This run uses the ASAP7 PDK with modified .lib files. The gates' delay, capacitance and power values were changed, so the results differ from those of the original ASAP7. The other PDK files (.lef, .gds, wire RC) are unchanged.

## src/rtl/risc_pkg.sv

```systemverilog
// Shared types and encodings for the Simple RISC Machine controller:
// FSM states, opcode/op field values and write-back source selects.
package risc_pkg;

  localparam int DATA_WIDTH = 16;

  typedef enum logic [2:0] {
    S_WAIT      = 3'd0,
    S_DECODE    = 3'd1,
    S_WRITE_IMM = 3'd2,
    S_GET_A     = 3'd3,
    S_GET_B     = 3'd4,
    S_EXEC      = 3'd5,
    S_WRITE_REG = 3'd6
  } state_t;

  localparam logic [2:0] OPC_MOV = 3'b110;
  localparam logic [2:0] OPC_ALU = 3'b101;

  localparam logic [1:0] OP_MOV_IMM = 2'b10;
  localparam logic [1:0] OP_MOV_REG = 2'b00;
  localparam logic [1:0] OP_ADD     = 2'b00;
  localparam logic [1:0] OP_CMP     = 2'b01;
  localparam logic [1:0] OP_AND     = 2'b10;
  localparam logic [1:0] OP_MVN     = 2'b11;

  localparam logic [1:0] VSEL_C     = 2'b00;
  localparam logic [1:0] VSEL_PC    = 2'b01;
  localparam logic [1:0] VSEL_IMM8  = 2'b10;
  localparam logic [1:0] VSEL_MDATA = 2'b11;

  function automatic logic legal_instr(input logic [2:0] opcode, input logic [1:0] op);
    return (opcode == OPC_ALU) ||
           (opcode == OPC_MOV && (op == OP_MOV_IMM || op == OP_MOV_REG));
  endfunction

endpackage

```

## src/rtl/risc_controller_instr_dec.sv

```systemverilog
// Combinational instruction decoder: splits IR into register fields,
// sign-extended immediates, shifter/ALU controls and instruction-class flags.
module instr_dec
  import risc_pkg::*;
#(
  parameter int data_width = DATA_WIDTH
) (
  input  logic [15:0]           ir,
  output logic [2:0]            rn,
  output logic [2:0]            rd,
  output logic [2:0]            rm,
  output logic [data_width-1:0] sximm5,
  output logic [data_width-1:0] sximm8,
  output logic [2:0]            shift,
  output logic [2:0]            alu_op,
  output logic                  is_mov_imm,
  output logic                  is_mov_reg,
  output logic                  is_unary,
  output logic                  is_binary,
  output logic                  is_cmp
);

  logic [2:0] opcode;
  logic [1:0] op;

  assign opcode = ir[15:13];
  assign op     = ir[12:11];
  assign rn     = ir[10:8];
  assign rd     = ir[7:5];
  assign rm     = ir[2:0];

  assign sximm8 = {{(data_width-8){ir[7]}}, ir[7:0]};
  assign sximm5 = {{(data_width-5){ir[4]}}, ir[4:0]};
  assign shift  = {1'b0, ir[4:3]};
  assign alu_op = (opcode == OPC_ALU) ? {1'b0, op} : 3'b000;

  assign is_mov_imm = (opcode == OPC_MOV) && (op == OP_MOV_IMM);
  assign is_mov_reg = (opcode == OPC_MOV) && (op == OP_MOV_REG);
  // Single-operand forms skip the A read and go straight to fetching Rm.
  assign is_unary   = is_mov_reg || ((opcode == OPC_ALU) && (op == OP_MVN));
  assign is_binary  = (opcode == OPC_ALU) && (op != OP_MVN);
  assign is_cmp     = (opcode == OPC_ALU) && (op == OP_CMP);

endmodule

```

## src/rtl/risc_controller.sv

```systemverilog
// Instruction register and control FSM for the Simple RISC Machine datapath.
// Every control output is a register loaded with the value for the state being entered.
module risc_controller
  import risc_pkg::*;
#(
  parameter int data_width = DATA_WIDTH
) (
  input  logic                  clk,
  input  logic                  reset,
  input  logic                  s,
  input  logic [15:0]           in,
  output logic                  w,
  output logic                  illegal,
  output logic [2:0]            readnum,
  output logic [2:0]            writenum,
  output logic                  write,
  output logic                  loada,
  output logic                  loadb,
  output logic                  loadc,
  output logic                  loads,
  output logic                  asel,
  output logic                  bsel,
  output logic [1:0]            vsel,
  output logic [2:0]            ALUop,
  output logic [2:0]            shift,
  output logic [data_width-1:0] sximm5,
  output logic [data_width-1:0] sximm8,
  output logic [2:0]            dbg_state
);

  state_t      state;
  logic [15:0] ir;
  logic [2:0]  rn, rd, rm;
  logic        is_mov_imm, is_mov_reg, is_unary, is_binary, is_cmp;

  assign dbg_state = state;

  instr_dec #(.data_width(data_width)) u_dec (
    .ir         (ir),
    .rn         (rn),
    .rd         (rd),
    .rm         (rm),
    .sximm5     (sximm5),
    .sximm8     (sximm8),
    .shift      (shift),
    .alu_op     (ALUop),
    .is_mov_imm (is_mov_imm),
    .is_mov_reg (is_mov_reg),
    .is_unary   (is_unary),
    .is_binary  (is_binary),
    .is_cmp     (is_cmp)
  );

  always_ff @(posedge clk) begin
    if (reset) begin
      state    <= S_WAIT;
      ir       <= 16'h0000;
      w        <= 1'b1;
      illegal  <= 1'b0;
      readnum  <= 3'd0;
      writenum <= 3'd0;
      write    <= 1'b0;
      loada    <= 1'b0;
      loadb    <= 1'b0;
      loadc    <= 1'b0;
      loads    <= 1'b0;
      asel     <= 1'b0;
      bsel     <= 1'b0;
      vsel     <= VSEL_C;
    end else begin
      w        <= 1'b0;
      illegal  <= 1'b0;
      readnum  <= 3'd0;
      writenum <= 3'd0;
      write    <= 1'b0;
      loada    <= 1'b0;
      loadb    <= 1'b0;
      loadc    <= 1'b0;
      loads    <= 1'b0;
      asel     <= 1'b0;
      bsel     <= 1'b0;
      vsel     <= VSEL_C;
      case (state)
        S_WAIT: begin
          if (s) begin
            ir    <= in;
            state <= S_DECODE;
            // IR is not loaded yet, so the illegal flag for S_DECODE comes from the raw input.
            illegal <= !legal_instr(in[15:13], in[12:11]);
          end else begin
            w <= 1'b1;
          end
        end
        S_DECODE: begin
          if (is_mov_imm) begin
            state    <= S_WRITE_IMM;
            writenum <= rn;
            vsel     <= VSEL_IMM8;
            write    <= 1'b1;
          end else if (is_unary) begin
            state   <= S_GET_B;
            readnum <= rm;
            loadb   <= 1'b1;
          end else if (is_binary) begin
            state   <= S_GET_A;
            readnum <= rn;
            loada   <= 1'b1;
          end else begin
            state <= S_WAIT;
            w     <= 1'b1;
          end
        end
        S_GET_A: begin
          state   <= S_GET_B;
          readnum <= rm;
          loadb   <= 1'b1;
        end
        S_GET_B: begin
          state <= S_EXEC;
          asel  <= is_mov_reg;
          loads <= is_cmp;
          loadc <= !is_cmp;
        end
        S_EXEC: begin
          if (is_cmp) begin
            state <= S_WAIT;
            w     <= 1'b1;
          end else begin
            state    <= S_WRITE_REG;
            writenum <= rd;
            vsel     <= VSEL_C;
            write    <= 1'b1;
          end
        end
        default: begin
          state <= S_WAIT;
          w     <= 1'b1;
        end
      endcase
    end
  end

endmodule

```

## config.mk

```make
export PLATFORM = asap7
export DESIGN_NAME = risc_controller
export DESIGN_NICKNAME = d
export VERILOG_FILES = /design/src/rtl/risc_pkg.sv /design/src/rtl/risc_controller_instr_dec.sv /design/src/rtl/risc_controller.sv
export SDC_FILE = /design/constraint.sdc
export NUM_CORES = 1
export LEC_CHECK = 0
export ABC_AREA = 1
export BC_NLDM_LIB_FILES = /design/modified/asap7sc7p5t_AO_RVT_FF_nldm_211120.lib /design/modified/asap7sc7p5t_INVBUF_RVT_FF_nldm_220122.lib /design/modified/asap7sc7p5t_OA_RVT_FF_nldm_211120.lib /design/modified/asap7sc7p5t_SIMPLE_RVT_FF_nldm_211120.lib /design/modified/asap7sc7p5t_SEQ_RVT_FF_nldm_220123.lib
export BUFFER_PORTS_ARGS = -buffer_cell BUFx2_ASAP7_75t_R
export CELL_PAD_IN_SITES_DETAIL_PLACEMENT = 1
export CELL_PAD_IN_SITES_GLOBAL_PLACEMENT = 2
export CORE_ASPECT_RATIO = 1.5
export CORE_UTILIZATION = 28
export CORNER = BC
export CTS_CLUSTER_DIAMETER = 20
export DETAILED_ROUTE_END_ITERATION = 6
export GPL_ROUTABILITY_DRIVEN = 0
export GPL_TIMING_DRIVEN = 0
export PLACE_DENSITY_LB_ADDON = 0.15
export RECOVER_POWER = 25
export SYNTH_ARGS = -nofsm -noshare
export SYNTH_HDL_FRONTEND = slang
export SYNTH_SLANG_ARGS = --single-unit
```

## constraint.sdc

```tcl
# times in ps, capacitances in fF
create_clock -name clk -period 250 [get_ports clk]
set_clock_uncertainty 5 [all_clocks]
set_input_delay 50 -clock clk [delete_from_list [all_inputs] [get_ports clk]]
set_output_delay 50 -clock clk [all_outputs]
set_load 5 [all_outputs]
```

## asap7_excerpts/config.mk

```make
# Some lines of asap7/config.mk
# A value set with ?= is a default, which the design's own settings replace.
export DONT_USE_CELLS          = *x1p*_ASAP7* *xp*_ASAP7*
export DONT_USE_CELLS          += SDF* ICG*
export IO_PLACER_H             ?= M4
export IO_PLACER_V             ?= M5
export PLACE_DENSITY ?= 0.60
export MIN_ROUTING_LAYER       ?= M2
export MIN_CLK_ROUTING_LAYER   ?= M4
export MAX_ROUTING_LAYER       ?= M7
```

## asap7_excerpts/tech.lef

```lef
# Some lines of asap7/lef/asap7_tech_1x_201209.lef
LAYER M2
  TYPE ROUTING ;
  DIRECTION HORIZONTAL ;
  WIDTH 0.018 ;
  PITCH 0.045 0.036 ;
END M2
LAYER M3
  TYPE ROUTING ;
  DIRECTION VERTICAL ;
  PITCH 0.036 ;
  WIDTH 0.018 ;
END M3
LAYER M4
  TYPE ROUTING ;
  DIRECTION HORIZONTAL ;
  PITCH 0.048 ;
  WIDTH 0.024 ;
END M4
LAYER M5
  TYPE ROUTING ;
  DIRECTION VERTICAL ;
  PITCH 0.048 ;
  WIDTH 0.024 ;
END M5
LAYER M6
  TYPE ROUTING ;
  DIRECTION HORIZONTAL ;
  PITCH 0.064 ;
  WIDTH 0.032 ;
END M6
LAYER M7
  TYPE ROUTING ;
  DIRECTION VERTICAL ;
  PITCH 0.064 ;
  WIDTH 0.032 ;
  TYPE ROUTING ;
  DIRECTION VERTICAL ;
END M7
# Some lines of asap7/lef/asap7sc7p5t_28_R_1x_220121a.lef
SITE asap7sc7p5t
  CLASS CORE ;
  SIZE 0.054 BY 0.270 ;
END asap7sc7p5t
```

## asap7_excerpts/setRC.tcl

```tcl
# Some lines of asap7/setRC.tcl
# Resistance in kohm and capacitance in fF, per um of wire. Final timing uses extracted values instead.
set_layer_rc -layer M2 -resistance 4.62311E-02 -capacitance 1.84542E-01
set_layer_rc -layer M3 -resistance 3.63251E-02 -capacitance 1.53955E-01
set_layer_rc -layer M4 -resistance 2.03083E-02 -capacitance 1.89434E-01
set_layer_rc -layer M5 -resistance 1.93005E-02 -capacitance 1.71593E-01
set_layer_rc -layer M6 -resistance 1.18619E-02 -capacitance 1.76146E-01
set_layer_rc -layer M7 -resistance 1.25311E-02 -capacitance 1.47030E-01
set_wire_rc -signal -resistance 3.23151E-02 -capacitance 1.73323E-01
set_wire_rc -clock -resistance 5.13971E-02 -capacitance 1.44549E-01
```

## asap7_excerpts/modified/cells.lib

```liberty
/* Modified .lib (not the original ASAP7 values) */
/* An excerpt, not the whole library; the values are the modified ones that the flow read. It holds,
   for a selection of cell families, the type with the most instances after synthesis (run 1). It
   also covers part of the worst setup path after layout (run 1). Delay tables are given for some
   arcs of that path, cut to the rows and columns near its slews and loads. Further tables are
   examples, with their first few index points only. All files have the units and conditions of the
   first. Other cells, attributes and tables are omitted. */
/* /design/modified/asap7sc7p5t_AO_RVT_FF_nldm_211120.lib (modified) */
library (asap7sc7p5t_AO_RVT_FF_nldm_211120) {
  delay_model : table_lookup;
  capacitive_load_unit (1,ff);
  leakage_power_unit : "1pW";
  time_unit : "1ps";
  voltage_unit : "1V";
  nom_voltage : 0.77;
  lu_table_template (delay_template_7x7_x1) {
    variable_1 : input_net_transition;
    variable_2 : total_output_net_capacitance;
  }
  power_lut_template (power_template_7x7_x1) {
    variable_1 : input_transition_time;
    variable_2 : total_output_net_capacitance;
  }
  cell (AOI21x1_ASAP7_75t_R) {
    area : 0.11664;
    leakage_power () {
      value : 85.6402;
    }
    pin (Y) {
      direction : output;
      function : "(!A1 * !B) + (!A2 * !B)";
      timing () {
        related_pin : "A1";
        timing_sense : negative_unate;
        timing_type : combinational;
        cell_rise (delay_template_7x7_x1) {
          index_1 ("5, 10");
          index_2 ("0.36, 0.72");
          values ( \
            "6.0875, 7.14446", \
            "7.04652, 8.22153" \
          );
        }
      }
      internal_power () {
        related_pin : "B";
        when : "(!A1 * !A2)";
        rise_power (power_template_7x7_x1) {
          index_1 ("5, 10");
          index_2 ("0.36, 0.72, 1.44");
          values ( \
            "0.376768, 0.382315, 0.38808", \
            "0.370427, 0.373505, 0.378934" \
          );
        }
      }
    }
    pin (A1) {
      direction : input;
      capacitance : 1.57453;
    }
    pin (A2) {
      direction : input;
      capacitance : 1.38401;
    }
    pin (B) {
      direction : input;
      capacitance : 1.57686;
    }
  }
}
/* /design/modified/asap7sc7p5t_INVBUF_RVT_FF_nldm_220122.lib (modified) */
library (asap7sc7p5t_INVBUF_RVT_FF_nldm_211120) {
  lu_table_template (delay_template_7x7_x1) {
    variable_1 : input_net_transition;
    variable_2 : total_output_net_capacitance;
  }
  power_lut_template (power_template_7x7_x1) {
    variable_1 : input_transition_time;
    variable_2 : total_output_net_capacitance;
  }
  cell (BUFx2_ASAP7_75t_R) {
    area : 0.0729;
    leakage_power () {
      value : 145.254;
    }
    pin (Y) {
      direction : output;
      function : "A";
      internal_power () {
        related_pin : "A";
        rise_power (power_template_7x7_x1) {
          index_1 ("5, 10, 20");
          index_2 ("1.44, 2.88, 5.76");
          values ( \
            "0.268115, 0.280351, 0.293337", \
            "0.26009, 0.270744, 0.283107", \
            "0.253276, 0.260719, 0.267342" \
          );
        }
      }
    }
    pin (A) {
      direction : input;
      capacitance : 0.536649;
    }
  }
  cell (BUFx3_ASAP7_75t_R) {
    area : 0.08748;
    pin (Y) {
      direction : output;
      function : "A";
      timing () {
        related_pin : "A";
        timing_sense : positive_unate;
        timing_type : combinational;
        cell_fall (delay_template_7x7_x1) {
          index_1 ("10, 20");
          index_2 ("2.88, 5.76");
          values ( \
            "15.8628, 18.6537", \
            "19.0357, 21.8319" \
          );
        }
      }
    }
    pin (A) {
      direction : input;
      capacitance : 0.644967;
    }
  }
  cell (INVx1_ASAP7_75t_R) {
    area : 0.04374;
    leakage_power () {
      value : 52.8382;
    }
    pin (Y) {
      direction : output;
      function : "!A";
    }
    pin (A) {
      direction : input;
      capacitance : 0.731576;
    }
  }
  cell (INVx2_ASAP7_75t_R) {
    area : 0.05832;
    pin (Y) {
      direction : output;
      function : "!A";
      timing () {
        related_pin : "A";
        timing_sense : negative_unate;
        timing_type : combinational;
        cell_rise (delay_template_7x7_x1) {
          index_1 ("20, 40");
          index_2 ("1.44, 2.88, 5.76");
          values ( \
            "11.8929, 16.2186, 22.808", \
            "15.8083, 21.5296, 30.4705" \
          );
        }
      }
    }
    pin (A) {
      direction : input;
      capacitance : 1.41288;
    }
  }
  cell (INVx4_ASAP7_75t_R) {
    area : 0.08748;
    pin (Y) {
      direction : output;
      function : "!A";
      timing () {
        related_pin : "A";
        timing_sense : negative_unate;
        timing_type : combinational;
        cell_rise (delay_template_7x7_x1) {
          index_1 ("5, 10");
          index_2 ("2.88, 5.76, 11.52");
          values ( \
            "7.1527, 9.97894, 15.5893", \
            "9.17718, 12.4733, 18.1188" \
          );
        }
      }
    }
    pin (A) {
      direction : input;
      capacitance : 2.77483;
    }
  }
}
/* /design/modified/asap7sc7p5t_OA_RVT_FF_nldm_211120.lib (modified) */
library (asap7sc7p5t_OA_RVT_FF_nldm_211120) {
  lu_table_template (delay_template_7x7_x1) {
    variable_1 : input_net_transition;
    variable_2 : total_output_net_capacitance;
  }
  cell (OAI21x1_ASAP7_75t_R) {
    area : 0.11664;
    leakage_power () {
      value : 90.6589;
    }
    pin (Y) {
      direction : output;
      function : "(!A1 * !A2) + (!B)";
      timing () {
        related_pin : "A1";
        timing_sense : negative_unate;
        timing_type : combinational;
        cell_rise (delay_template_7x7_x1) {
          index_1 ("5, 10, 20");
          index_2 ("0.72, 1.44, 2.88");
          values ( \
            "8.9202, 11.1618, 15.499", \
            "10.6815, 12.888, 17.2384", \
            "13.621, 16.3502, 21.0103" \
          );
        }
      }
    }
    pin (A1) {
      direction : input;
      capacitance : 1.75968;
    }
    pin (A2) {
      direction : input;
      capacitance : 1.53207;
    }
    pin (B) {
      direction : input;
      capacitance : 1.95802;
    }
  }
}
/* /design/modified/asap7sc7p5t_SIMPLE_RVT_FF_nldm_211120.lib (modified) */
library (asap7sc7p5t_SIMPLE_RVT_FF_nldm_250407) {
  lu_table_template (delay_template_7x7) {
    variable_1 : input_net_transition;
    variable_2 : total_output_net_capacitance;
  }
  cell (AND2x2_ASAP7_75t_R) {
    area : 0.08748;
    cell_leakage_power : 144.395;
    leakage_power () {
      value : 144.395;
    }
    pin (Y) {
      direction : output;
      function : "(A * B)";
      timing () {
        related_pin : "A";
        timing_sense : positive_unate;
        timing_type : combinational;
        cell_rise (delay_template_7x7) {
          index_1 ("5, 10, 20");
          index_2 ("1.44, 2.88, 5.76");
          values ( \
            "25.8012, 30.2192, 37.8402", \
            "27.5234, 31.9371, 39.5481", \
            "30.5969, 35.034, 42.6675" \
          );
        }
      }
    }
    pin (A) {
      direction : input;
      capacitance : 0.803048;
    }
    pin (B) {
      direction : input;
      capacitance : 0.819356;
    }
  }
  cell (NAND2x1_ASAP7_75t_R) {
    area : 0.08748;
    cell_leakage_power : 70.8321;
    leakage_power () {
      value : 70.8321;
    }
    pin (Y) {
      direction : output;
      function : "(!A) + (!B)";
      timing () {
        related_pin : "A";
        timing_sense : negative_unate;
        timing_type : combinational;
        cell_rise (delay_template_7x7) {
          index_1 ("5, 10");
          index_2 ("0.72, 1.44");
          values ( \
            "13.8813, 17.4654", \
            "16.8152, 20.4207" \
          );
        }
      }
    }
    pin (A) {
      direction : input;
      capacitance : 1.49978;
    }
    pin (B) {
      direction : input;
      capacitance : 1.50196;
    }
  }
  cell (NOR2x1_ASAP7_75t_R) {
    area : 0.08748;
    cell_leakage_power : 93.122;
    leakage_power () {
      value : 93.122;
    }
    pin (Y) {
      direction : output;
      function : "(!A * !B)";
      timing () {
        related_pin : "B";
        timing_sense : negative_unate;
        timing_type : combinational;
        cell_fall (delay_template_7x7) {
          index_1 ("5, 10");
          index_2 ("0.72, 1.44");
          values ( \
            "6.2834, 8.2709", \
            "7.73218, 9.88883" \
          );
        }
      }
    }
    pin (A) {
      direction : input;
      capacitance : 1.03497;
    }
    pin (B) {
      direction : input;
      capacitance : 1.04898;
    }
  }
  cell (NOR3x2_ASAP7_75t_R) {
    area : 0.2916;
    pin (Y) {
      direction : output;
      function : "(!A * !B * !C)";
      timing () {
        related_pin : "A";
        timing_sense : negative_unate;
        timing_type : combinational;
        cell_fall (delay_template_7x7) {
          index_1 ("20, 40");
          index_2 ("2.88, 5.76, 11.52");
          values ( \
            "13.9243, 18.4147, 26.0496", \
            "17.5877, 23.4106, 32.6607" \
          );
        }
      }
    }
    pin (A) {
      direction : input;
      capacitance : 2.75545;
    }
    pin (B) {
      direction : input;
      capacitance : 2.69367;
    }
    pin (C) {
      direction : input;
      capacitance : 2.50029;
    }
  }
  cell (TIELOx1_ASAP7_75t_R) {
    area : 0.04374;
    cell_leakage_power : 1.72956;
    leakage_power () {
      value : 1.72956;
    }
    pin (L) {
      direction : output;
      function : "0";
    }
  }
}
/* /design/modified/asap7sc7p5t_SEQ_RVT_FF_nldm_220123.lib (modified) */
library (asap7sc7p5t_SEQ_RVT_FF_nldm_220123) {
  lu_table_template (delay_template_7x7) {
    variable_1 : input_net_transition;
    variable_2 : total_output_net_capacitance;
  }
  power_lut_template (passive_power_template_7x1) {
    variable_1 : input_transition_time;
  }
  cell (DFFHQNx1_ASAP7_75t_R) {
    area : 0.2916;
    leakage_power () {
      value : 188.373;
    }
    pin (QN) {
      direction : output;
      function : "IQN";
    }
    pin (CLK) {
      direction : input;
      capacitance : 0.699493;
      internal_power () {
        when : "(!D * !QN)";
        fall_power (passive_power_template_7x1) {
          index_1 ("5, 10, 20");
          values ( \
            "0.722639, 0.716806, 0.711614" \
          );
        }
      }
    }
    pin (D) {
      direction : input;
      capacitance : 0.832609;
    }
    ff (IQN,IQNN) {
      clocked_on : "CLK";
      next_state : "!D";
    }
  }
  cell (DFFHQNx2_ASAP7_75t_R) {
    area : 0.30618;
    pin (QN) {
      direction : output;
      function : "IQN";
      timing () {
        related_pin : "CLK";
        timing_sense : non_unate;
        timing_type : rising_edge;
        cell_fall (delay_template_7x7) {
          index_1 ("20, 40");
          index_2 ("1.44, 2.88, 5.76");
          values ( \
            "75.5615, 82.5431, 93.6977", \
            "82.3249, 89.3008, 100.449" \
          );
        }
      }
    }
    pin (CLK) {
      direction : input;
      capacitance : 0.699425;
    }
    pin (D) {
      direction : input;
      capacitance : 0.832881;
    }
    ff (IQN,IQNN) {
      clocked_on : "CLK";
      next_state : "!D";
    }
  }
}
```

(results with the modified .lib)
Cells and area after synthesis (run 1), for the excerpt's cell types
{"cell_type": "BUFx2", "count": 38, "total_area_um2": 2.770}
{"cell_type": "INVx1", "count": 35, "total_area_um2": 1.531}
{"cell_type": "DFFHQNx1", "count": 34, "total_area_um2": 9.914}
{"cell_type": "NOR2x1", "count": 25, "total_area_um2": 2.187}
{"cell_type": "AOI21x1", "count": 20, "total_area_um2": 2.333}
{"cell_type": "OAI21x1", "count": 14, "total_area_um2": 1.633}
{"cell_type": "INVx2", "count": 6, "total_area_um2": 0.350}
{"cell_type": "NOR3x2", "count": 5, "total_area_um2": 1.458}
{"cell_type": "NAND2x1", "count": 4, "total_area_um2": 0.350}
{"cell_type": "AND2x2", "count": 2, "total_area_um2": 0.175}
{"cell_type": "INVx4", "count": 2, "total_area_um2": 0.175}
{"cell_type": "BUFx3", "count": 1, "total_area_um2": 0.087}
{"cell_type": "TIELOx1", "count": 1, "total_area_um2": 0.044}
{"cell_type": "other types (16)", "count": 41, "total_area_um2": 5.803}
{"cell_type": "total", "count": 228, "total_area_um2": 28.810}

Slew, load and delay along the final worst setup path (run 1)
With extracted wires. A load is pins plus wire; the timer also models wire resistance, so a delay can differ from the table's value at that load.
{"block": "layout_path_start", "path_type": "register -> output", "launch_clock_arrival_ps": 44.1}
{"cell_type": "DFFHQNx2", "pins": "CLK to QN", "edge_in_out": "rise to fall", "wire_delay_in_ps": 0.0, "input_transition_ps": 20.4, "fanout": 2, "load_cap_fF": 2.32, "arc_delay_ps": 79.9}
{"cell_type": "INVx2", "pins": "A to Y", "edge_in_out": "fall to rise", "wire_delay_in_ps": 0.3, "input_transition_ps": 32.7, "fanout": 1, "load_cap_fF": 2.81, "arc_delay_ps": 19.2}
{"cell_type": "NOR3x2", "pins": "A to Y", "edge_in_out": "rise to fall", "wire_delay_in_ps": 0.2, "input_transition_ps": 23.4, "fanout": 3, "load_cap_fF": 5.19, "arc_delay_ps": 18.2}
{"cell_type": "BUFx6f", "pins": "A to Y", "edge_in_out": "fall to fall", "wire_delay_in_ps": 0.2, "input_transition_ps": 29.3, "fanout": 2, "load_cap_fF": 3.62, "arc_delay_ps": 19.4}
{"cell_type": "INVx4", "pins": "A to Y", "edge_in_out": "fall to rise", "wire_delay_in_ps": 0.3, "input_transition_ps": 7.7, "fanout": 2, "load_cap_fF": 1.78, "arc_delay_ps": 7.0}
{"cell_type": "NOR2x1", "pins": "B to Y", "edge_in_out": "rise to fall", "wire_delay_in_ps": 0.1, "input_transition_ps": 7.3, "fanout": 1, "load_cap_fF": 0.94, "arc_delay_ps": 7.5}
{"cell_type": "BUFx3", "pins": "A to Y", "edge_in_out": "fall to fall", "wire_delay_in_ps": 0.1, "input_transition_ps": 13.1, "fanout": 1, "load_cap_fF": 5.19, "arc_delay_ps": 18.8}
{"block": "layout_path_end", "arrival_time_ps": 216.0, "required_ps": 195.0, "setup_slack_ps": -21.0}

(results with the modified .lib)
==> results of run 1 <==
## critical path: stages, from the launching register on
cell and delay [ps]:
DFFHQNx2 80, INVx2 19, NOR3x2 18, BUFx6f 19, INVx4 7, NOR2x1 8
BUFx3 19
## cell usage in the layout, fill, tap and decap left out, types with 10 or more instances in the layout
master,netlist,layout
NOR3x1,11,11
BUFx3,1,24
BUFx2,38,97
OAI21x1,14,14
INVx1,35,31
INVx2,6,10
DFFHQNx1,34,27
BUFx6f,1,12
AOI21x1,20,20
NOR2x1,25,24
## path summary, 6_finish.rpt
kind	from	to	slack, ps	cells after the start
worst max register to register	dbg_state[2]	ir[8]	9	8
worst max-delay path	ir[14]	ALUop[1]	-21	6
worst min register to register	ir[2]	ir[2]	56	1
worst min-delay path	in[9]	ir[9]	6	3
## through the flow
step	total power, mW	setup WS [ps]	area, µm²	cells
after floorplan	0.393	-2.78	29.1	231
after global placement	0.439	-10.9	36.9	392
after detailed placement	0.440	-12.9	36.9	392
after CTS	0.604	-26.5	39.4	416
after global routing	0.629	-29.8	40.6	423
final	0.610	-21.0	40.6	423
## logic make-up (layout without fill, tap and decap cells)
kind of cell	after synthesis	count (layout)	share of synthesized area (%)
buf+inv	93	195	23.4
flops	34	34	34.4
compound gates	48	48	19.1
simple gates	52	52	22.9
other cells	1	4	0.152
## what timing repair did
action | in CTS | in global routing
gates cloned | 0 | 1
pin swaps | 1 | 1
setup buffers | 16 | 6
gates resized for setup | 8 | 24
endpoints found under the setup margin | 42 | 13
endpoints found under the hold margin | 0 | 0
## layout make-up
class,count,area (µm²),share of cell area (%)
multi-input cells,100,12.2,30.1
flip-flops and latches,34,10.0,24.7
repair buffers,93,7.79,19.2
plain buffers,45,4.24,10.5
inverters,48,2.73,6.72
well taps,90,2.62,6.47
clock buffers,5,0.510,1.26
clock inverters,3,0.233,0.575
tie cells,4,0.175,0.431
repair inverters,1,0.0583,0.144
## layer usage
metal	GRT usage [%]	routed length, µm	up-vias
M5	2.24	32	0
M4	2.01	33	48
M7	0	0	-
M2	8.80	200	936
M3	11.6	317	89
M1	-	-	856
M6	0	0	0
## sequential cells by signal, summed over array words and instances, names as in the netlist
register,flops
loada,1
loads,1
loadb,1
write,1
readnum,3
asel,1
ir,16
illegal,1
loadc,1
writenum,3
vsel,1
w,1
dbg_state,3
## power breakdown
part	leakage, nW	internal, mW	switching, mW
Sequential	7.25	0.217	0.0119
Clock	0.900	0.0655	0.0928
Combinational	28.9	0.104	0.119
Total	37.0	0.387	0.223
==> results.yml, run 1 <==
drt:
  drc: 0
  drt-vias-per-instance: 4.56
  dr.first_iter.drc_count: 29
  drtAntennaViolNets: 0
  routed_wl_um: 583
  vias: 1929
  first_pass_iters: 2
  wl_per_cell_um: 1.38
worst_setup_path:
  critPathRequiredTime_ps: 195
  critPathCaptureType: "output port"
  cp_max_fo: 3
  arrival_ps: 216
  start_kind: "flop"
  worst-setup-path-type: "reg2out"
hold_path:
  hold_class: "in2reg"
global_route:
  grt_max_degree: 15
  grt_pass1_vias: 2019
  grtUsageTotal_pct: 5.10
  grt_first_pass_wirelength_um: 945
  grt-ovfl-total: 0
logic_synthesis:
  synth_area_leaders: "DFFHQNx1 (34%), BUFx2 (9.6%), AOI21x1 (8.1%)"
  synth_top_flop_cell: "DFFHQNx1"
  syn_avg_cell_area_um2: 0.126
  netlist_area_um2: 28.8
  ys_seq_elements: 34
  yosysMostFrequentCell: "BUFx2"
  synth_cell_type_count: 29
  synth_top_area_cell: "DFFHQNx1"
  ys_warn_count: 1
  yosysTopAreaCellShare_pct: 34.4
  syn_inst: 228
  ys_top_cells_by_count: "BUFx2 (38), INVx1 (35), DFFHQNx1 (34)"
  ys_seq_area_share_pct: 34.4
  synth_async_sr_flop_share_pct: 0
outcome:
  violations: "negative setup slack"
  status: "finished with violations"
cts:
  clk_latency_ps: 44
  cts_made_buffers: 5
  htree_num_levels: 2
  cts.clk_slew.worst_paths_ps: 21
  clk_path_buf_depth: 2
  root_buffer: "BUFx4"
  cts_tree: "done"
  hold_buffers: 0
  clock_sinks: 34
timing:
  fin_setup_tns_ps: -41.1
  slew_headroom_pct: 74.0
  setup_ws_ps: -21.0
  max_freq_mhz: 3690
  worst_slew_pin_slew_ps: 83.1
  slew_viol_final: 0
  min_period_ps: 271
  final.period_utilization_pct: 108
  hold_slack_ps: 6.31
  hold_viol_final: 0
  rsz0062_at_grt: "yes"
  finalSetupViolCount: 2
die:
  ios: 77
  die_width_um: 10.3
  std_cell_rows: 45
  coreArea_um2: 99.7
  initial_core_util_pct: 28.9
  die-area_um2: 148
  fp.dieH_um: 14.4
power_and_ir_drop:
  powerDensity_nw_per_um2: 15000
  peakVddDrop_mv: 3.83
  p_leak_nw: 37.0
layout:
  final.fill_count: 674
  drive_gt1_share_pct: 56.8
  nets: 351
  fin_util_pct: 40.7
  n_antenna_cell: 0
  areaGrowthSynthToFinish_pct: 40.9
placed_design:
  hpwl_um: 492
  io_buffers: 71
job:
  max_cap_viol_count: 0
Power figures use the tool's default switching activity.
==> run 2: changes to the inputs <==
--- a/config.mk
+++ b/config.mk
@@ -14,6 +14,7 @@
 export CORE_UTILIZATION = 28
 export CORNER = BC
 export CTS_CLUSTER_DIAMETER = 20
+export CTS_CLUSTER_SIZE = 16
 export DETAILED_ROUTE_END_ITERATION = 6
 export GPL_ROUTABILITY_DRIVEN = 0
 export GPL_TIMING_DRIVEN = 0
==> constraint.sdc (replaced) <==
# times in ps, capacitances in fF
create_clock -name clk -period 240 [get_ports clk]
set_clock_uncertainty 5 [all_clocks]
set_input_delay 48 -clock clk [delete_from_list [all_inputs] [get_ports clk]]
set_output_delay 48 -clock clk [all_outputs]
set_load 5 [all_outputs]
(results with the modified .lib)
==> run 2 against run 1 <==
Against the previous run:
- critical endpoint unchanged
- wire length up 5.3%
- the run still ends with negative setup slack unresolved
- sequential cell count unchanged
- global-route usage up 0.28 points
- critical path depth unchanged
- clock power up 4%
- setup slack worse by 9.1 ps
==> results.yml, run 2 (synthesis results as in run 1) <==
global_route:
  grt-ovfl-total: 0
  grt_first_pass_wirelength_um: 999
  grt_pass1_vias: 2180
  grtUsageTotal_pct: 5.37
  grtUsagem2_pct: 9.55
  grtUsagem3_pct: 11.6
  grt_max_degree: 12
  grt_use_m4_pct: 2.35
  busiest_layer: "M3"
die:
  coreArea_um2: 99.7
  fp.dieH_um: 14.4
  initial_core_util_pct: 28.9
  die-area_um2: 148
  die_width_um: 10.3
  std_cell_rows: 45
  ios: 77
worst_setup_path:
  cp_max_fo: 4
  arrival_ps: 217
  crit_path_cell_trace: "INVx2, NOR3x2, BUFx6f, INVx5, NOR2x1, BUFx3"
  cpMaxStageDelayCell: "DFFHQNx2"
  start_kind: "flop"
  worst-setup-path-type: "reg2out"
  critPathRequiredTime_ps: 187
  critPathMaxStageDelay_ps: 79
  critPathCaptureType: "output port"
cts:
  htree_num_levels: 2
  cts_made_buffers: 5
  clock_sinks: 34
  cts.clk_slew.worst_paths_ps: 21
  clk_latency_ps: 44
  hold_buffers: 0
  root_buffer: "BUFx4"
  cts_tree: "done"
  clk_path_buf_depth: 2
drt:
  drtAntennaViolNets: 0
  drc: 0
  first_pass_iters: 2
  vias: 2002
  dr.first_iter.drc_count: 26
  wl_per_cell_um: 1.41
  routed_wl_um: 614
  drt-vias-per-instance: 4.59
timing:
  final.period_utilization_pct: 113
  max_freq_mhz: 3700
  setup_ws_ps: -30.1
  finalSetupViolCount: 16
  min_period_ps: 270
  worst_slew_pin_slew_ps: 62.3
  slew_viol_final: 0
  slew_headroom_pct: 80.5
  hold_viol_final: 0
  rsz0062_at_grt: "yes"
power_and_ir_drop:
  switching_share_pct: 35.0
  total_power_uw: 690
  pwr-share-clk_pct: 23.9
  peakVddDrop_mv: 4.16
  p_seq_share_pct: 34.4
  p_switching_uw: 241
  combPwrFrac_pct: 41.8
  powerDensity_nw_per_um2: 15500
  p_leak_nw: 45.6
  internal_power_uw: 449
layout:
  top_register: "ir"
  drive_gt1_share_pct: 59.5
  fin_util_pct: 44.6
  layout_commonest_cell: "BUFx2"
  final.fill_count: 663
  n_antenna_cell: 0
  largest_register_ffs: 16
  nets: 364
  areaGrowthSynthToFinish_pct: 54.3
  layout_common_cells: "BUFx2 (61), BUFx6f (46), BUFx3 (39)"
placed_design:
  io_buffers: 71
  hpwl_um: 488
  place_ws_ps: -16.7
job:
  max_cap_viol_count: 0
outcome:
  status: "finished with violations"
  violations: "negative setup slack"
hold_path:
  hold_class: "in2reg"
-- run 2: changes by cell type in the layout (fill, tap and decap cells not counted), moves of 2 or more --
cell,delta
BUFx6f,+34
NOR2x2,+2
NOR2x1,-2
INVx4,-3
BUFx2,-36
INVx5,+2
BUFx3,+15
-- run 2: timing repair --
action                     in CTS  in global routing
setup endpoints to repair      61                 46
setup buffers                  22                 12
gates cloned                    2                  1
resized for setup              99                 31
pin swaps                       2                 11
-- run 2: final cells by class --
type	instances	area, µm²	share of cell area [%]
Tie cell	4	0.175	0.394
Tap cell	90	2.62	5.90
Multi-Input combinational cell	100	12.4	27.9
Sequential cell	34	10.0	22.6
Clock buffer	5	0.510	1.15
Clock inverter	3	0.233	0.525
Buffer	45	5.26	11.8
Inverter	48	2.76	6.20
Timing Repair Buffer	106	10.4	23.4
Timing Repair inverter	1	0.0583	0.131
-- run 2: worst max-delay path, delay by kind of cell, from the launching register on --
family	cells	cell delay, ps
AND/OR/NAND/NOR	2	26
flip-flops	1	79
buffers and inverters	4	65
-- run 2: worst paths after layout --
path / cells after the start / slack, ps / start / endpoint
max: 6 / -30 / ir[14] / ALUop[1]
min: 3 / 5 / in[6] / ir[6]
max reg2reg: 9 / 2 / ir[14] / write
min reg2reg: 2 / 64 / ir[2] / ir[2]
-- run 2: metrics by stage --
| step | instances | TNS (ps) | cell area, µm² | hold slack (ps) |
|---|---|---|---|---|
| floorplan | 231 | -215 | 29.2 | 42.1 |
| global placement | 392 | -352 | 37.0 | 55.1 |
| detailed placement | 392 | -360 | 37.0 | 55.7 |
| CTS | 424 | -97.4 | 42.2 | 3.66 |
| global route | 436 | -299 | 44.5 | 3.09 |
| finish | 436 | -81.8 | 44.5 | 4.57 |
-- run 2: routing by layer --
layer  part of all wire [%]  up-vias  routed length (µm)
M3                       53       90                 326
M5                      5.7        0                  35
M6                        0        0                   0
M1                        -      882                   -
M7                        0        -                   0
M2                       34      984                 211
M4                      6.5       46                  40
-- run 2: power by group through the flow --
stage	logic (mW)	registers [mW]	clock network [mW]
2_1_floorplan	0.161	0.249	0
3_3_place_gp	0.206	0.250	0
3_5_place_dp	0.207	0.251	0
4_1_cts	0.263	0.237	0.168
5_1_grt	0.298	0.238	0.174
6_report	0.288	0.237	0.165
==> run 3: changes to the inputs <==
--- a/config.mk
+++ b/config.mk
@@ -11,7 +11,7 @@
 export CELL_PAD_IN_SITES_DETAIL_PLACEMENT = 1
 export CELL_PAD_IN_SITES_GLOBAL_PLACEMENT = 2
 export CORE_ASPECT_RATIO = 1.5
-export CORE_UTILIZATION = 28
+export CORE_UTILIZATION = 29
 export CORNER = BC
 export CTS_CLUSTER_DIAMETER = 20
 export CTS_CLUSTER_SIZE = 16
@@ -20,6 +20,9 @@
 export GPL_TIMING_DRIVEN = 0
 export PLACE_DENSITY_LB_ADDON = 0.15
 export RECOVER_POWER = 25
+export SKIP_LAST_GASP = 1
 export SYNTH_ARGS = -nofsm -noshare
 export SYNTH_HDL_FRONTEND = slang
+export SYNTH_HIERARCHICAL = 1
+export SYNTH_MINIMUM_KEEP_SIZE = 0
 export SYNTH_SLANG_ARGS = --single-unit
(results with the modified .lib)
==> run 3 against run 2 <==
Against the previous run:
- the run still ends with negative setup slack unresolved
- fmax grew 2.7%
- non-clock buffer count grew 3
- sequential cell count is the same
- count of clock-buffer cells in the layout is the same
- via count grew 13%
- setup slack gained 7.2 ps
- sequential power shrank 3%
- critical path depth is the same
- area after synthesis grew 22%
- cell count grew 15%
- critical endpoint is now ALUop[0]
==> results.yml, run 3 <==
layout:
  final.fill_count: 785
  top_register: "ir"
  layout_commonest_cell: "BUFx2"
  drive_gt1_share_pct: 56.4
  nets: 422
  final_cells: 502
  n_antenna_cell: 0
  regArea_um2: 9.93
  areaGrowthSynthToFinish_pct: 35.6
  largest_register_ffs: 16
  layout_common_cells: "BUFx2 (106), INVx1 (58), NOR2x1 (54)"
  multi_input_comb_area_um2: 16.2
global_route:
  grt_pass1_vias: 2351
  grt_first_pass_wirelength_mm: 1.07
  grtUsageTotal_pct: 4.94
  grt_max_degree: 16
  grt-ovfl-total: 0
hold_path:
  hold_class: "in2reg"
  hold_depth: 3
  min_from: "s"
  hold_end: "ir[0]"
die:
  coreArea_um2: 118
  fp.dieH_um: 15.5
  die_width_um: 11.0
  die-area_um2: 170
  initial_core_util_pct: 29.7
  ios: 77
  std_cell_rows: 49
cts:
  clock_sinks: 34
  clk_path_buf_depth: 2
  root_buffer: "BUFx4"
  clk_latency_ps: 44
  htree_num_levels: 2
  hold_buffers: 0
  cts_made_buffers: 5
  cts.clk_slew.worst_paths_ps: 20
  cts_tree: "done"
logic_synthesis:
  synth_area_leaders: "DFFHQNx1 (28%), NOR2x1 (14%), AO31x2 (11%)"
  yosysTopAreaCellShare_pct: 28.3
  yosysMostFrequentCell: "INVx1"
  ys_warn_count: 33
  synth_top_area_cell: "DFFHQNx1"
  synth_cell_type_count: 30
  synth_top_flop_cell: "DFFHQNx1"
  ys_seq_area_share_pct: 28.3
  ys_seq_elements: 34
  syn_avg_cell_area_um2: 0.118
  syn_inst: 297
  synth_async_sr_flop_share_pct: 0
  ys_top_cells_by_count: "INVx1 (69), NOR2x1 (57), BUFx2 (49)"
  netlist_area_um2: 35.0
worst_setup_path:
  start_kind: "flop"
  timing.rr.start: "ir[15]"
  crit_path_cell_trace: "INVx1, INVx2, NOR3x1, INVx3, NOR2x1, BUFx3"
  critPathMaxStageDelay_ps: 65
  reg2reg_slack_ps: -18
  r2r_end: "readnum[1]"
  arrival_ps: 210
  cpMaxStageDelayCell: "DFFHQNx1"
  worstRegToRegCells: 12
  critPathCaptureType: "output port"
  path_delay_family: "buffers and inverters"
  cp-startpoint: "ir[15]"
  cp.buffers_inverters: 4
  cp_max_fo: 4
  critPathRequiredTime_ps: 187
  worst-setup-path-type: "reg2out"
timing:
  finalSetupViolCount: 16
  max_freq_mhz: 3800
  rsz0062_at_grt: "yes"
  min_period_ps: 263
  hold_viol_final: 0
  slew_headroom_pct: 85.3
  worst_slew_pin_slew_ps: 47.2
  final.period_utilization_pct: 110
  slew_viol_final: 0
  setup_ws_ps: -22.9
drt:
  drt-vias-per-instance: 4.51
  first_pass_iters: 2
  vias: 2265
  wl_per_cell_um: 1.31
  dr.first_iter.drc_count: 10
  drc: 0
  routed_wl_um: 657
  drtAntennaViolNets: 0
placed_design:
  io_buffers: 70
  place_ws_ps: -30.2
  placedCellCount: 467
  hpwl_um: 540
power_and_ir_drop:
  p_switching_uw: 242
  pwr-share-clk_pct: 23.3
  switching_share_pct: 36.1
  p_seq_share_pct: 34.4
  internal_power_uw: 429
  p_leak_nw: 45.6
  peakVddDrop_mv: 3.64
  powerDensity_nw_per_um2: 14100
  combPwrFrac_pct: 42.3
job:
  max_cap_viol_count: 0
outcome:
  violations: "negative setup slack"
  status: "finished with violations"
[run 3: stage by stage]
| step | TNS (ps) | power, mW | hold slack (ps) | util [%] | area (µm²) |
|---|---|---|---|---|---|
| 3_5_place_dp | -273 | 0.497 | 68.8 | 36.8 | 43.4 |
| 4_1_cts | -226 | 0.666 | 15.6 | 39.3 | 46.3 |
| 6_report | -194 | 0.671 | 17.0 | 40.3 | 47.5 |
| 3_3_place_gp | -260 | 0.496 | 68.4 | 36.8 | 43.4 |
| 2_1_floorplan | -109 | 0.450 | 56.0 | - | 35.4 |
| 5_1_grt | -422 | 0.692 | 15.7 | 40.3 | 47.5 |
[run 3: timing repair]
item | 4_1_cts | 5_1_grt
setup buffers | 18 | 9
endpoints found under the hold margin | 0 | 0
resized for setup | 12 | 16
endpoints found under the setup margin | 40 | 37
pin swaps | 8 | 8
cloned | 0 | 1
[run 3: worst max path at each step]
stage / end / slack, ps / depth (start not counted)
2_1_floorplan: dbg_state[2] / -13 / 9
3_3_place_gp: writenum[0] / -29 / 10
3_5_place_dp: writenum[0] / -30 / 10
4_1_cts: ALUop[0] / -26 / 6
5_1_grt: dbg_state[0] / -34 / 12
6_report: ALUop[0] / -23 / 6
[run 3: cells by family after synthesis]
group                  count (synthesis)  synth area share [%]
other                                  2                 0.250
AO/OA/AOI/OAI                         35                  17.1
buffers and inverters                138                  26.8
flip-flops                            34                  28.3
AND/OR/NAND/NOR                       88                  27.5
[run 3: layer usage]
layer  wire [µm]  track usage [%]
M7             0                0
M6             0                0
M5            40             2.55
M4            33             1.74
M3           347             10.7
M2           236             8.85
[run 3: worst register-to-register path: cells and delay by family (launching register included)]
kind	cells	stage delay (ps)
and+or+nand+nor	4	47
AOI/OAI and AO/OA	2	32
buffers and inverters	6	96
DFF	1	65
[run 3: power by group through the flow]
| stage | sequential [mW] | combinational, mW | clock, mW |
|---|---|---|---|
| after detailed placement | 0.238 | 0.259 | 0 |
| after global placement | 0.238 | 0.258 | 0 |
| after CTS | 0.230 | 0.274 | 0.161 |
| after global routing | 0.231 | 0.294 | 0.167 |
| after floorplan | 0.238 | 0.212 | 0 |
| final | 0.231 | 0.284 | 0.156 |
[run 3: layout make-up]
| type | instances | area share [%] |
|---|---|---|
| repair buffers | 97 | 16.8 |
| clock buffers | 5 | 1.08 |
| repair inverters | 1 | 0.123 |
| clock inverters | 3 | 0.369 |
| flip-flops and latches | 34 | 20.9 |
| tie cells | 4 | 0.369 |
| plain buffers | 57 | 11.8 |
| inverters | 80 | 8.48 |
| multi-input cells | 123 | 34.1 |
| well taps | 98 | 6.02 |
